$ cat config.mk
export PLATFORM = asap7
export DESIGN_NAME = alu_seq_muldiv
export DESIGN_NICKNAME = d
export VERILOG_FILES = /design/src/rtl/alu_seq_muldiv.sv
export SDC_FILE = /design/constraint.sdc
export NUM_CORES = 1
export LEC_CHECK = 0
export ABC_AREA = 1
export BUFFER_PORTS_ARGS = -buffer_cell BUFx2_ASAP7_75t_R
export CORE_MARGIN = 2
export CORE_UTILIZATION = 30
export CORNER = BC
export DETAILED_ROUTE_END_ITERATION = 10
export PLACE_DENSITY_LB_ADDON = 0.3
export SYNTH_ARGS = -nofsm -noshare
export SYNTH_HDL_FRONTEND = slang
export SYNTH_SLANG_ARGS = --single-unit
$ cat constraint.sdc
# times in ps, capacitances in fF
create_clock -name clk -period 1040 [get_ports clk]
set_input_delay 156 -clock clk [delete_from_list [all_inputs] [get_ports clk]]
set_output_delay 156 -clock clk [all_outputs]
set_load 0.5 [all_outputs]
$ cat src/rtl/alu_seq_muldiv.sv
// Registered EX-stage ALU: single-cycle ADD/SUB/SLT/SLTU/AND/OR plus iterative
// shift-add MUL and restoring DIVU behind a start/busy/done handshake.
module alu_seq_muldiv #(
   parameter int WIDTH = 32,
   parameter int CNT_W = $clog2(WIDTH) + 1
) (
   input  logic             clk,
   input  logic             rst_n,
   input  logic             start,
   input  logic             flush,
   input  logic [2:0]       op,
   input  logic [WIDTH-1:0] a,
   input  logic [WIDTH-1:0] b,
   output logic             busy,
   output logic             done,
   output logic [WIDTH-1:0] result,
   output logic [WIDTH-1:0] result_hi,
   output logic             zero,
   output logic             negative,
   output logic             carry,
   output logic             overflow,
   output logic             div_zero
);

   localparam logic [2:0] OP_ADD  = 3'b000;
   localparam logic [2:0] OP_SUB  = 3'b001;
   localparam logic [2:0] OP_SLT  = 3'b010;
   localparam logic [2:0] OP_SLTU = 3'b011;
   localparam logic [2:0] OP_AND  = 3'b100;
   localparam logic [2:0] OP_OR   = 3'b101;

   typedef enum logic [1:0] {
      IDLE = 2'd0,
      CALC = 2'd1,
      DONE = 2'd2
   } state_t;

   state_t state, state_nxt;

   logic [CNT_W-1:0] cnt;
   logic [WIDTH-1:0] acc_hi, acc_lo, opb;
   logic             is_div;

   logic accept, iter_op, last_step;

   assign accept    = start && (state != CALC);
   assign iter_op   = op[2] & op[1];
   assign last_step = (state == CALC) && !flush && (cnt == CNT_W'(1));

   // ---------------- single-cycle ALU ----------------
   logic [WIDTH:0]   add_full, sub_full;
   logic             add_ovf, sub_ovf;
   logic [WIDTH-1:0] alu_res;
   logic             alu_carry, alu_ovf;

   assign add_full = {1'b0, a} + {1'b0, b};
   assign sub_full = {1'b0, a} + {1'b0, ~b} + {{WIDTH{1'b0}}, 1'b1};
   assign add_ovf  = (a[WIDTH-1] == b[WIDTH-1]) && (add_full[WIDTH-1] != a[WIDTH-1]);
   assign sub_ovf  = (a[WIDTH-1] != b[WIDTH-1]) && (sub_full[WIDTH-1] != a[WIDTH-1]);

   // NOTE: every output of a combinational block gets a default first so no
   // path through the case can leave a value unassigned and infer a latch.
   always_comb begin
      alu_res   = '0;
      alu_carry = 1'b0;
      alu_ovf   = 1'b0;
      case (op)
         OP_ADD: begin
            alu_res   = add_full[WIDTH-1:0];
            alu_carry = add_full[WIDTH];
            alu_ovf   = add_ovf;
         end
         OP_SUB: begin
            alu_res   = sub_full[WIDTH-1:0];
            alu_carry = sub_full[WIDTH];
            alu_ovf   = sub_ovf;
         end
         OP_SLT:  alu_res = {{(WIDTH-1){1'b0}}, sub_full[WIDTH-1] ^ sub_ovf};
         OP_SLTU: alu_res = {{(WIDTH-1){1'b0}}, ~sub_full[WIDTH]};
         OP_AND:  alu_res = a & b;
         OP_OR:   alu_res = a | b;
         default: alu_res = '0;
      endcase
   end

   // ---------------- iterative step ----------------
   // MUL: {acc_hi,acc_lo} starts as {0, multiplier} and shifts right per step.
   // DIVU: acc_hi is the partial remainder, acc_lo shifts dividend out / quotient in.
   logic [WIDTH:0]   mul_sum, div_shift, div_trial;
   logic [WIDTH-1:0] hi_nxt, lo_nxt;

   assign mul_sum   = {1'b0, acc_hi} + (acc_lo[0] ? {1'b0, opb} : {(WIDTH+1){1'b0}});
   assign div_shift = {acc_hi, acc_lo[WIDTH-1]};
   assign div_trial = div_shift - {1'b0, opb};

   always_comb begin
      if (is_div) begin
         hi_nxt = div_trial[WIDTH] ? div_shift[WIDTH-1:0] : div_trial[WIDTH-1:0];
         lo_nxt = {acc_lo[WIDTH-2:0], ~div_trial[WIDTH]};
      end else begin
         hi_nxt = mul_sum[WIDTH:1];
         lo_nxt = {mul_sum[0], acc_lo[WIDTH-1:1]};
      end
   end

   // ---------------- FSM ----------------
   // NOTE: sequential state uses non-blocking assignments so every register
   // samples pre-edge values regardless of statement order.
   always_ff @(posedge clk or negedge rst_n) begin
      if (!rst_n) state <= IDLE;
      else        state <= state_nxt;
   end

   always_comb begin
      state_nxt = state;
      case (state)
         IDLE, DONE: begin
            if (accept) state_nxt = iter_op ? CALC : DONE;
            else        state_nxt = IDLE;
         end
         CALC: begin
            if (flush)          state_nxt = IDLE;
            else if (last_step) state_nxt = DONE;
         end
         default: state_nxt = IDLE;
      endcase
   end

   always_comb begin
      busy = (state == CALC);
      done = (state == DONE);
   end

   // ---------------- datapath and result registers ----------------
   always_ff @(posedge clk or negedge rst_n) begin
      if (!rst_n) begin
         cnt       <= '0;
         acc_hi    <= '0;
         acc_lo    <= '0;
         opb       <= '0;
         is_div    <= 1'b0;
         result    <= '0;
         result_hi <= '0;
         zero      <= 1'b0;
         negative  <= 1'b0;
         carry     <= 1'b0;
         overflow  <= 1'b0;
         div_zero  <= 1'b0;
      end else if (accept && iter_op) begin
         cnt    <= CNT_W'(WIDTH);
         acc_hi <= '0;
         acc_lo <= a;
         opb    <= b;
         is_div <= op[0];
      end else if (accept) begin
         result    <= alu_res;
         result_hi <= '0;
         zero      <= (alu_res == '0);
         negative  <= alu_res[WIDTH-1];
         carry     <= alu_carry;
         overflow  <= alu_ovf;
         div_zero  <= 1'b0;
      end else if (state == CALC && !flush) begin
         cnt    <= cnt - CNT_W'(1);
         acc_hi <= hi_nxt;
         acc_lo <= lo_nxt;
         if (last_step) begin
            result    <= lo_nxt;
            result_hi <= hi_nxt;
            zero      <= (lo_nxt == '0);
            negative  <= lo_nxt[WIDTH-1];
            carry     <= 1'b0;
            overflow  <= !is_div && (hi_nxt != '0);
            div_zero  <= is_div && (opb == '0);
         end
      end
   end

endmodule

* Word level (Yosys, flattened, before mapping) *
Index checks and enable logic that the tools add are counted.

operators by class
  add/subtract/negate cells = 6
  equality and inequality tests = 15
  mux-type cells = 42
  bitwise logic cells = 8
  reduce and logical (&&, ||, !) cells = 22

operators by type and width
  kind                                                                 number
  32-bit 2-to-1 mux                                                    16
  32-bit one-hot mux with 6 select lines                               1
  32-bit by 32-bit adder with 33-bit output                            3
  32-bit zero test                                                     3
  33-bit by 1-bit adder with 33-bit output (second input constant)     1
  33-bit by 32-bit subtractor with 33-bit output                       1
  32-bit bitwise AND                                                   1
  32-bit inverter                                                      1
  32-bit bitwise OR                                                    1
  32-bit nonzero test                                                  1
  6-bit 2-to-1 mux                                                     3
  1-bit 2-to-1 mux                                                     15
  1-bit logical AND                                                    8
  2-bit 2-to-1 mux                                                     4
  3-bit by 2-bit == test with 1-bit output (second input constant)     2
  3-bit == test (second input constant)                                2
  6-bit by 1-bit == test with 1-bit output (second input constant)     1
  2-bit nonzero test                                                   3
  6-bit by 1-bit subtractor with 6-bit output (second input constant)  1
  2-bit by 1-bit != test with 1-bit output (second input constant)     2
  1-bit one-hot mux with 2 select lines                                2
  2-bit one-hot mux with 2 select lines                                1
  3-bit by 1-bit == test with 1-bit output (second input constant)     1
  3-bit zero test                                                      1
  other kinds (13)                                                     18

storage, ports and cells
  register bits = 174
  bits of input ports = 71
  output and inout port bits = 71
  word-level logic and storage cells = 106

* Depth between registers and ports, before layout *
Gate-level depths: netlist (run 1).

  word-level depth = 9
  gate-level depth with buffers = 21
  mapped depth without buffers = 20

* Worst setup path after synthesis (run 1) *
OpenSTA, ideal clock, no wires.

  path kind = in2reg
  start = input b[6]
  end = register zero
  setup time = 14.9 ps
  arrival time = 397.7 ps
  data required time = 1,025.1 ps
  slack = 627.4 ps
  cell stages on the path = 18
  buffers on the path = 1
  cell sequence = BUFx2 > XOR2x2 > NOR2x1 > INVx1 > OAI21x1 > INVx1 > NAND2x1 > NAND2x1 > AOI21x1 > INVx1 > OAI21x1 > XOR2x2 > OAI21x1 > NOR2x1 > NAND2x1 > NOR3x1 > NAND2x1 > AOI21x1

on the way
  word-level cells in the longest chain between the ends = 9
  elaborated cells on any way between the ends = 13
  those cells by class = 3 x add/sub; 1 x eq/ne; 2 x mux; 5 x bitwise; 2 x reduce/logical

ends and longest elaborated chain
  item                                       line  source
  start, declared                            13    input logic [WIDTH-1:0] b,
  32-bit inverter                            57    assign sub_full = {1'b0, a} + {1'b0, ~b} + {{WIDTH{1'b0}}, 1'b1};
  32-bit by 32-bit adder with 33-bit output  57
  33-bit by 1-bit adder with 33-bit output   57
  1-bit != test                              59    assign sub_ovf = (a[WIDTH-1] != b[WIDTH-1]) && (sub_full[WIDTH-1] != a[WIDTH-1]);
  1-bit logical AND                          59
  1-bit bitwise XOR                          78    OP_SLT: alu_res = {{(WIDTH-1){1'b0}}, sub_full[WIDTH-1] ^ sub_ovf};
  32-bit one-hot mux with 6 select lines *   67    case (op)
  32-bit zero test *                         158   zero <= (alu_res == '0);
  1-bit 2-to-1 mux *                         155   end else if (accept) begin
  end signal, assigned                       158
  end signal, assigned                       170   zero <= (lo_nxt == '0);
  end, declared                              18    output logic zero,

Every way passes the cells marked *; elsewhere a longest branch is shown, timed or not.
A chain may end at the register's enable or synchronous reset.

* Final worst setup path (run 1) *
  start = input flush
  end = register result[18]

on the way
  word-level cells in the longest chain between the ends = 5
  elaborated cells on any way between the ends = 6
  those cells by class = 6 x reduce/logical

ends and longest elaborated chain
  item                                    line     source
  start, declared                         10       input logic flush,
  1-bit zero test *                       48, 163
  1-bit logical AND *                     48, 163
  1-bit logical AND                       48       assign last_step = (state == CALC) && !flush && (cnt == CNT_W'(1));
  2-bit nonzero test (no source line)     n/a
  3-bit AND reduction (no source line) *  n/a
  end signal, assigned                    156      result <= alu_res;
  end signal, assigned                    168      result <= lo_nxt;
  end, declared                           16       output logic [WIDTH-1:0] result,

Marked as above.

==> run metrics, run 1 <==
critical path peak fanout 35; Leak 199 nW; areal power density over the cells around 4400 nW/um^2; most used cell, CP INVx1; post-DP HPWL 8070 microns; CP delay by family, top buffers and inverters; maximum VDD drop roughly 0.0019 V; Hold Crit Endpoint result[29]; fin crit period ~590 ps; Slew @ Worst Pin around 250 ps; DRC Markers 0; critical path class input port to register; Util after Layout 0.328; Slowest cell on crit path NOR2x1; Cell variety after synth 45; Reg clk slew, reported paths approximately 13 ps; highest clock rate 1690 MHz; Post-Syn Instances 2907; RR Startpoint state[0]; reg2reg setup slack around 550 ps; ANT cells 0; CTS H-tree depth 4; Slew Limit Fails 0; commonest cells in the netlist INVx1 (476), NOR2x1 (384), NAND2x1 (337); Yosys top cell area share 0.202; largest net degree at the start of global routing approximately 110; M4 wire length between 900 and 1000 microns; Cell Rows approximately 120; skew final ~14 ps; # clock sinks ~170; routed vias/inst between 7 and 8; Worst Hold Class register to register; GR Util All Layers 0.0836; initial core utilization 0.303; Critical Path Source flush; Register Area between 60 and 70 sq um; max-cap violation count 0; I/O Buffers between 100 and 150; CTS Buffer Depth 2; reg2reg end div_zero; critical path required time about 1100 ps; clock latency on the worst-skew pair about 70 ps; Core Region 1070 sq um; Synth Warn # 1; M2 WL 3930 microns; drt pass-1 iters 7; worst reg2reg path depth 9; Post-CTS Setup Repair Bufs 0; Syn Area/Cell approximately 0.11 sq um; Max-slew headroom 0.203; CTS root buf BUFx8; 1st-iter DRT viols ~440; first-pass GRT wire length around 14000 microns; setup_tns 0 ps; area of the multi-input gates 229 sq um; CP peak stage delay 91 ps; mapped cell area around 330 sq um; CTS resizes 0; # IOs 142; Via Count between 20000 and 30000; vias in the first global route between 20000 and 25000; top post-synthesis cells by area DFFASRHQNx1 (20%), NOR2x1 (10%), OAI21x1 (9.8%); area growth from synthesis to layout 8.10%; Post-synth ARST share 1.00; CP Launch Type input port; Seq/Total Area, Yosys 0.202; fill count between 5000 and 6000; most frequent cell after synthesis INVx1; Avg WL per Cell between 2 and 3 microns; most used flip-flop cell after synthesis DFFASRHQNx1; gpl congestion 0.606; Final setup viols 0; TritonCTS clock tree done; leading area contributor after synthesis DFFASRHQNx1; Final Non-Filler Cells 3458; CP cell instances BUFx2 -> INVx1 -> BUFx3 -> AND3x1 -> INVx1 -> NOR2x1 -> BUFx3 -> NOR2x1 -> INVx1 -> OA22x2 -> NAND2x1; Hold Path Stages 1; Die X around 37 microns; hold path startpoint result[29]; share of layout cells above drive strength 1 0.203; grt total ovfl 0; synthesis-stage register bit count 173; Routed WL a little under 10000 microns; Hold Buf Count CTS 0; status finished, final reports clean; total design power roughly 1.5 mW; crit path capture type register; final hold viol count 0; Final ANT Viol Nets 0; CTS buffer count 17; Critical path buffers and inverters 6; dpl cells roughly 3400; period utilization 0.569; critical path arrival approximately 640 ps; DR WL M3 between 4000 and 5000 microns; RSZ-0062 raised after global routing no; Die Y-Extent between 30 and 40 microns; Die ar. 1360 sq um; final net count around 3200
==> kinds of logic after synthesis <==
kind of cell | after synthesis | synth area share
adders and majority gates | 10 | 0.00471
AOI/OAI and AO/OA | 905 | 0.317
other | 1 | 0.000134
DFF | 173 | 0.202
buffers and inverters | 601 | 0.0957
xor gates and xnor gates | 157 | 0.0779
and+or+nand+nor | 1060 | 0.303
==> sequential cells by signal (all words and copies together), names as in the netlist <==
register,cells
is_div,1
cnt,6
div_zero,1
result_hi,32
opb,32
result,32
acc_lo,32
state,2
carry,1
acc_hi,32
zero,1
overflow,1
==> worst max-delay path by stage <==
stage | end | slack, ps | cells after the start
after floorplan | zero | 627 | 18
after global placement | result[28] | 404 | 11
final | result[18] | 448 | 11
after global routing | result[18] | 437 | 11
after CTS | div_zero | 465 | 11
after detailed placement | result[28] | 401 | 11
==> stage by stage <==
| stage | hold WS, ps | setup slack (ps) | instance area [sq um] |
|---|---|---|---|
| after floorplan | 36.9 | 627 | 333 |
| after global placement | 38.9 | 404 | 344 |
| after detailed placement | 38.8 | 401 | 344 |
| after CTS | 39.0 | 465 | 352 |
| after global routing | 39.8 | 437 | 352 |
| final | 38.7 | 448 | 352 |
==> routing by layer <==
layer  up-vias  part of all wire  track usage
M1        9743                 -            -
M5           0             0.022       0.0136
M2       14500              0.41        0.204
M6           0                 0            0
M7           -                 0            0
M4         119              0.10       0.0246
M3        1418              0.47        0.164
==> power breakdown <==
| part | internal, mW | leakage, nW | switching, mW | total (mW) |
|---|---|---|---|---|
| Clock | 0.172 | 6.83 | 0.124 | 0.296 |
| Sequential | 0.246 | 18.7 | 0.0661 | 0.312 |
| Combinational | 0.369 | 173 | 0.562 | 0.931 |
| Total | 0.787 | 199 | 0.752 | 1.54 |
==> placed cells by master, fill, tap and decap left out, drive strengths merged, types with 37 or more instances in the layout <==
master,instances
DFFASRHQN,173
AO32,47
OAI21,272
AND2,140
INV,503
AND3,66
AO22,41
AO221,37
AOI21,242
OA21,56
NAND2,356
XOR2,108
TIEHI,173
AO21,165
BUF,170
XNOR2,49
NOR2,404
==> final cells by class <==
type	count	share of cell area
clock buffers	20	0.0168
tie cells	173	0.0215
well taps	303	0.0251
multi-input cells	2132	0.650
flip-flops and latches	173	0.187
repair buffers	150	0.0319
clock inverters	12	0.00576
inverters	495	0.0625
(Power assumes the default switching activity.)
==> inputs of run 2 (changes only) <==
==> constraint.sdc (replaced) <==
# times in ps, capacitances in fF
create_clock -name clk -period 588 [get_ports clk]
set_input_delay 88.2 -clock clk [delete_from_list [all_inputs] [get_ports clk]]
set_output_delay 88.2 -clock clk [all_outputs]
set_load 0.5 [all_outputs]
==> run 2 against run 1 <==
Compared with the run above:
- die area is the same
- cell area grew 0.32%
- hold slack lost 0.15 ps
- first-iteration DRC count shrank 1.1%
==> run metrics, run 2 (synthesis results as in run 1) <==
area growth from synthesis to layout 8.45%; Slew Limit Fails 0 (unchanged); pre-CTS setup slack 166 ps (-235 ps); maximum VDD drop 0.00445 V (+130%); crit path capture type register; first-pass GRT wire length 14300 microns (+2.9%); TritonCTS clock tree done; RSZ-0062 raised after global routing no; GR Util All Layers 0.0864 (+0.00281); final hold viol count 0 (unchanged); Cell Rows 121 (unchanged); vias in the first global route 22700 (+0.51%); # clock sinks 173 (unchanged); total design power 2.73 mW (+77%); Reg clk slew, reported paths 15 ps (+2 ps); M4 wire length 981 microns (-0.20%); DRC Markers 0 (unchanged); CTS buffer count 17 (unchanged); CTS Buffer Depth 2 (unchanged); Die X 36.9 microns (unchanged); area of the multi-input gates 229 sq um (unchanged); share of layout cells above drive strength 1 0.204 (+0.00101); Final setup viols 0 (unchanged); Worst Slack Setup Final 145 ps (-303 ps); initial core utilization 0.303 (unchanged); largest net degree at the start of global routing 82 (-23%); period utilization 0.753; critical path arrival 487 ps (-153 ps); fin crit period about 440 ps; power share of the clock group 0.192 (about the same); M2 WL 4030 microns (+2.5%); Core Region 1070 sq um (unchanged); Max-slew headroom 0.282 (+0.0782); max-cap violation count 0 (unchanged); Final ANT Viol Nets 0 (unchanged); Avg WL per Cell 2.89 microns (+3.1%); Slew @ Worst Pin 230 ps (-25.0 ps); final net count 3220 (+0.12%); 1st-iter DRT viols 436 (-1.1%); Reg power frac 0.202 (about the same); final instance area 353 sq um (+0.32%); Worst Hold Class register to register; dpl cells 3430 (+0.12%); post-DP HPWL 8330 microns (+3.2%); most frequent cells in the layout INVx1 (475), NOR2x1 (384), NAND2x1 (337); highest clock rate ~2300 MHz; commonest non-fill, non-tap cell in the layout INVx1; switching share of total power 0.498 (+0.00908); critical path class register to register; DR WL M3 4730 microns (+3.9%); status finished, final reports clean; Register Area 65.6 sq um (unchanged); CTS resizes 0 (unchanged); gpl congestion 0.618 (+2.0%); setup_tns 0 ps (unchanged); Cell Area, Placed 344 sq um (+0.12%); Worst Hold Slack 38.6 ps (-0.152 ps); Die Y-Extent 36.9 microns (unchanged); CTS H-tree depth 4 (unchanged); CP Launch Type register; routed vias/inst 7.56 (+1.4%); areal power density over the cells 7730 nW/um^2 (+77%); CTS root buf BUFx8; combinational share of power 0.606 (about the same); Routed WL 9990 microns (+3.2%); grt total ovfl 0 (unchanged); ANT cells 0 (unchanged); # IOs 142 (unchanged); Post-CTS Setup Repair Bufs 0 (unchanged); skew final 8.66 ps (-5.35 ps); Die ar. 1360 sq um (unchanged); Util after Layout 0.329 (+0.00106); fill count 5383 (-0.11%); Leak 199 nW (+0.21%); Hold Buf Count CTS 0 (unchanged); critical path peak fanout 33 (-5.7%); Via Count 26200 (+1.6%); critical path required time 632 ps (-456 ps); clock latency on the worst-skew pair 65 ps (-5 ps); internal power 1.37 mW (+74%); drt pass-1 iters 4 (-3); I/O Buffers 141 (unchanged); switching power 1.36 mW (+80%); Final Non-Filler Cells 3462 (+0.12%)
[run 2: final timing paths]
check	from	endpoint	slack (ps)	cells after the start
worst max-delay path	opb[1]	overflow	145	18
worst min-delay path	result[29]	result[29]	39	1
worst max register to register	opb[1]	overflow	145	18
worst min register to register	result[29]	result[29]	39	1
max in group asynchronous	rst_n	state[1]	416	2
min in group asynchronous	rst_n	result_hi[22]	45	1
[run 2: power groups by stage]
| stage | Combinational (mW) | Clock [mW] | Sequential (mW) |
|---|---|---|---|
| 4_1_cts | 1.65 | 0.529 | 0.549 |
| 2_1_floorplan | 1.47 | 0 | 0.510 |
| 3_5_place_dp | 1.64 | 0 | 0.556 |
| 5_1_grt | 1.72 | 0.544 | 0.556 |
| 3_3_place_gp | 1.64 | 0 | 0.557 |
| 6_report | 1.65 | 0.523 | 0.551 |
[run 2: worst max-delay path, stage by stage (launching register included)]
cell and delay, ps:
DFFASRHQNx1 52, INVx1 28, FAx1 34, INVx1 22, NOR2x1 12, OAI21x1 8
OAI21x1 17, NAND2x1 10, AOI21x1 13, OAI21x1 12, NAND2x2 43, NOR2x1 26
OAI21x1 25, NOR2x1 15, NAND2x1 11, NOR2x1 12, NAND2x1 12, OAI21x1 11
AOI21x1 11
[run 2: per-layer routing]
| layer | global-route usage | share of wire |
|---|---|---|
| M7 | 0 | 0 |
| M6 | 0 | 0.00010 |
| M3 | 0.169 | 0.47 |
| M2 | 0.214 | 0.40 |
| M4 | 0.0202 | 0.098 |
| M5 | 0.0162 | 0.025 |
[run 2: final cells by class]
class | count | share of cell area
Multi-Input combinational cell | 2132 | 0.648
Sequential cell | 173 | 0.186
Inverter | 495 | 0.0623
Timing Repair Buffer | 154 | 0.0329
Tap cell | 303 | 0.0250
Tie cell | 173 | 0.0215
Clock buffer | 18 | 0.0153
Clock inverter | 14 | 0.00926
==> inputs of run 3 (changes only) <==
==> constraint.sdc (replaced) <==
# times in ps, capacitances in fF
create_clock -name clk -period 416 [get_ports clk]
set_input_delay 62.4 -clock clk [delete_from_list [all_inputs] [get_ports clk]]
set_output_delay 62.4 -clock clk [all_outputs]
set_load 0.5 [all_outputs]
==> run 3 against run 2 <==
Compared with the run above:
- global-route usage rose by 0.083 points
- die area stayed put
- total power is 44% higher
- largest cell class unchanged
- via count increased by 0.48%
- highest routed layer is now M5
==> run metrics, run 3 (synthesis results as in run 1) <==
TritonCTS clock tree done; Slowest cell on crit path DFFASRHQNx1; Util after Layout 0.334 (+0.00466); final instance area 358 sq um (+1.4%); Max-slew headroom 0.270 (-0.0116); Critical Path Source acc_lo[0]; 1st-iter DRT viols 529 (+21%); Die ar. 1360 sq um (unchanged); clock latency on the worst-skew pair 67 ps (about the same); maximum VDD drop 0.00494 V (+11%); Hold Buf Count CTS 0 (unchanged); # IOs 142 (unchanged); critical path arrival 445 ps (-42 ps); Worst Slack Setup Final 15.9 ps (-129 ps); status finished, final reports clean; internal power 1.97 mW (+44%); Die X 36.9 microns (unchanged); CP Depth 18 (unchanged); highest clock rate 2500 MHz (+11%); CTS resizes 0 (unchanged); share of layout cells above drive strength 1 0.216 (+0.0122); combinational share of power 0.615 (+0.009); Routed WL 10100 microns (+1.0%); critical path class register to register; vias in the first global route 22900 (+1.0%); Slew @ Worst Pin 234 ps (+3.73 ps); setup_tns 0 ps (unchanged); CP cell instances BUFx6f -> NOR2x1 -> XOR2x2 -> NOR2x1 -> AND2x2 -> AND2x2 -> NAND2x1 -> AOI21x1 -> INVx2 -> AOI21x1 -> OAI21x1 -> OAI21x1 -> NOR2x1 -> NAND2x1 -> NOR2x1 -> NAND2x1 -> OAI21x1 -> AOI21x1; Post-CTS Setup Repair Bufs 0 (unchanged); areal power density over the cells 10900 nW/um^2 (+42%); CTS root buf BUFx8; crit path capture type register; fin crit period 400 ps (-42.8 ps); Reg power frac 0.193 (-0.009); I/O Buffers 141 (unchanged); final net count 3269 (+1.5%); critical path peak fanout 28 (-15%); gpl congestion 0.619 (about the same); pre-CTS setup slack 37.1 ps (-129 ps); Final Non-Filler Cells 3511 (+1.4%); first-pass GRT wire length 14400 microns (+0.56%); Slew Limit Fails 0 (unchanged); post-DP HPWL 8470 microns (+1.7%); skew final 9.40 ps (+0.746 ps); drt pass-1 iters 6 (+2); ANT cells 0 (unchanged); DRC Markers 0 (unchanged); Worst Hold Class input port to asynchronous set/reset pin; reg2reg end overflow; critical path required time 461 ps (-171 ps); CP peak stage delay 61 ps (+9 ps); total design power 3.92 mW (+44%); Via Count 26300 (+0.48%); CTS buffer count 17 (unchanged); CTS H-tree depth 4 (unchanged); Die Y-Extent 36.9 microns (unchanged); CTS Buffer Depth 2 (unchanged); most used cell, CP NOR2x1; power share of the clock group 0.193 (about the same); fill count 5436 (+0.98%); Avg WL per Cell 2.87 microns (-0.37%); # clock sinks 173 (unchanged); RR Startpoint acc_lo[0]; largest net degree at the start of global routing 82 (unchanged); Leak 205 nW (+2.6%); commonest non-fill, non-tap cell in the layout INVx1; initial core utilization 0.303 (unchanged); grt total ovfl 0 (unchanged); switching power 1.95 mW (+43%); Cell Rows 121 (unchanged); M2 WL 3990 microns (-0.97%); DR WL M3 4960 microns (+4.8%); worst reg2reg path depth 18 (unchanged); M4 wire length 964 microns (-1.7%); reg2reg setup slack 16 ps (-129 ps); area growth from synthesis to layout 9.98%; CP delay by family, top simple AND/OR/NAND/NOR gates; Cell Area, Placed 349 sq um (+1.3%); switching share of total power 0.497 (-0.000920); Worst Hold Slack 15.5 ps (-23.0 ps); RSZ-0062 raised after global routing no; Core Region 1070 sq um (unchanged); CP Launch Type register; Reg clk slew, reported paths 12 ps (-3 ps); final hold viol count 0 (unchanged); Final setup viols 0 (unchanged); period utilization 0.962 (+0.209); max-cap violation count 0 (unchanged); Critical path buffers and inverters 2 (unchanged); GR Util All Layers 0.0872 (+0.000827); dpl cells 3479 (+1.4%); routed vias/inst 7.49 (-0.92%); Final ANT Viol Nets 0 (unchanged); crit path to overflow; most frequent cells in the layout INVx1 (475), NOR2x1 (384), NAND2x1 (337)
[run 3: changes by cell type in the layout (fill, tap and decap cells not counted), sizes merged]
cell     before  now
CKINVDC       8   10
BUF         172  221
INV         501  499
[run 3: worst min-delay path by stage]
| stage | start | end | cells past startpoint |
|---|---|---|---|
| after floorplan | result[29] | result[29] | 1 |
| after global placement | result[31] | result[31] | 1 |
| after detailed placement | result[31] | result[31] | 1 |
| after CTS | b[7] | opb[7] | 2 |
| after global routing | a[29] | acc_lo[29] | 2 |
| final | rst_n | result_hi[23] | 1 |
[run 3: layout make-up]
class	instances	area (sq um)	area share
Tap cell	303	8.84	0.0247
Sequential cell	173	65.6	0.183
Multi-Input combinational cell	2132	229	0.639
Timing Repair Buffer	203	16.1	0.0450
Clock inverter	14	3.70	0.0104
Tie cell	173	7.57	0.0212
Clock buffer	18	5.48	0.0153
Inverter	495	22.0	0.0614
[run 3: power groups by stage]
stage               sequential (mW)  combinational (mW)  clock, mW
global route                  0.761                2.50      0.784
global placement              0.764                2.39          0
finish                        0.755                2.41      0.755
floorplan                     0.720                2.08          0
detailed placement            0.763                2.39          0
CTS                           0.753                2.40      0.762
[run 3: routing by layer]
layer  GRT usage  part of all wire  up-vias
M2         0.211              0.40    14800
M6             0                 0        0
M4        0.0190             0.096      129
M3         0.180              0.49     1493
M1             -                 -     9848
M7             0                 0        -
M5        0.0128             0.018        0
[run 3: worst reg2reg max path, delay by kind of cell, from the launching register on]
kind | cells | stage delay, ps
AND/OR/NAND/NOR | 9 | 165
AO/OA/AOI/OAI | 6 | 77
flip-flops | 1 | 61
buffers and inverters | 2 | 42
XOR/XNOR | 1 | 36
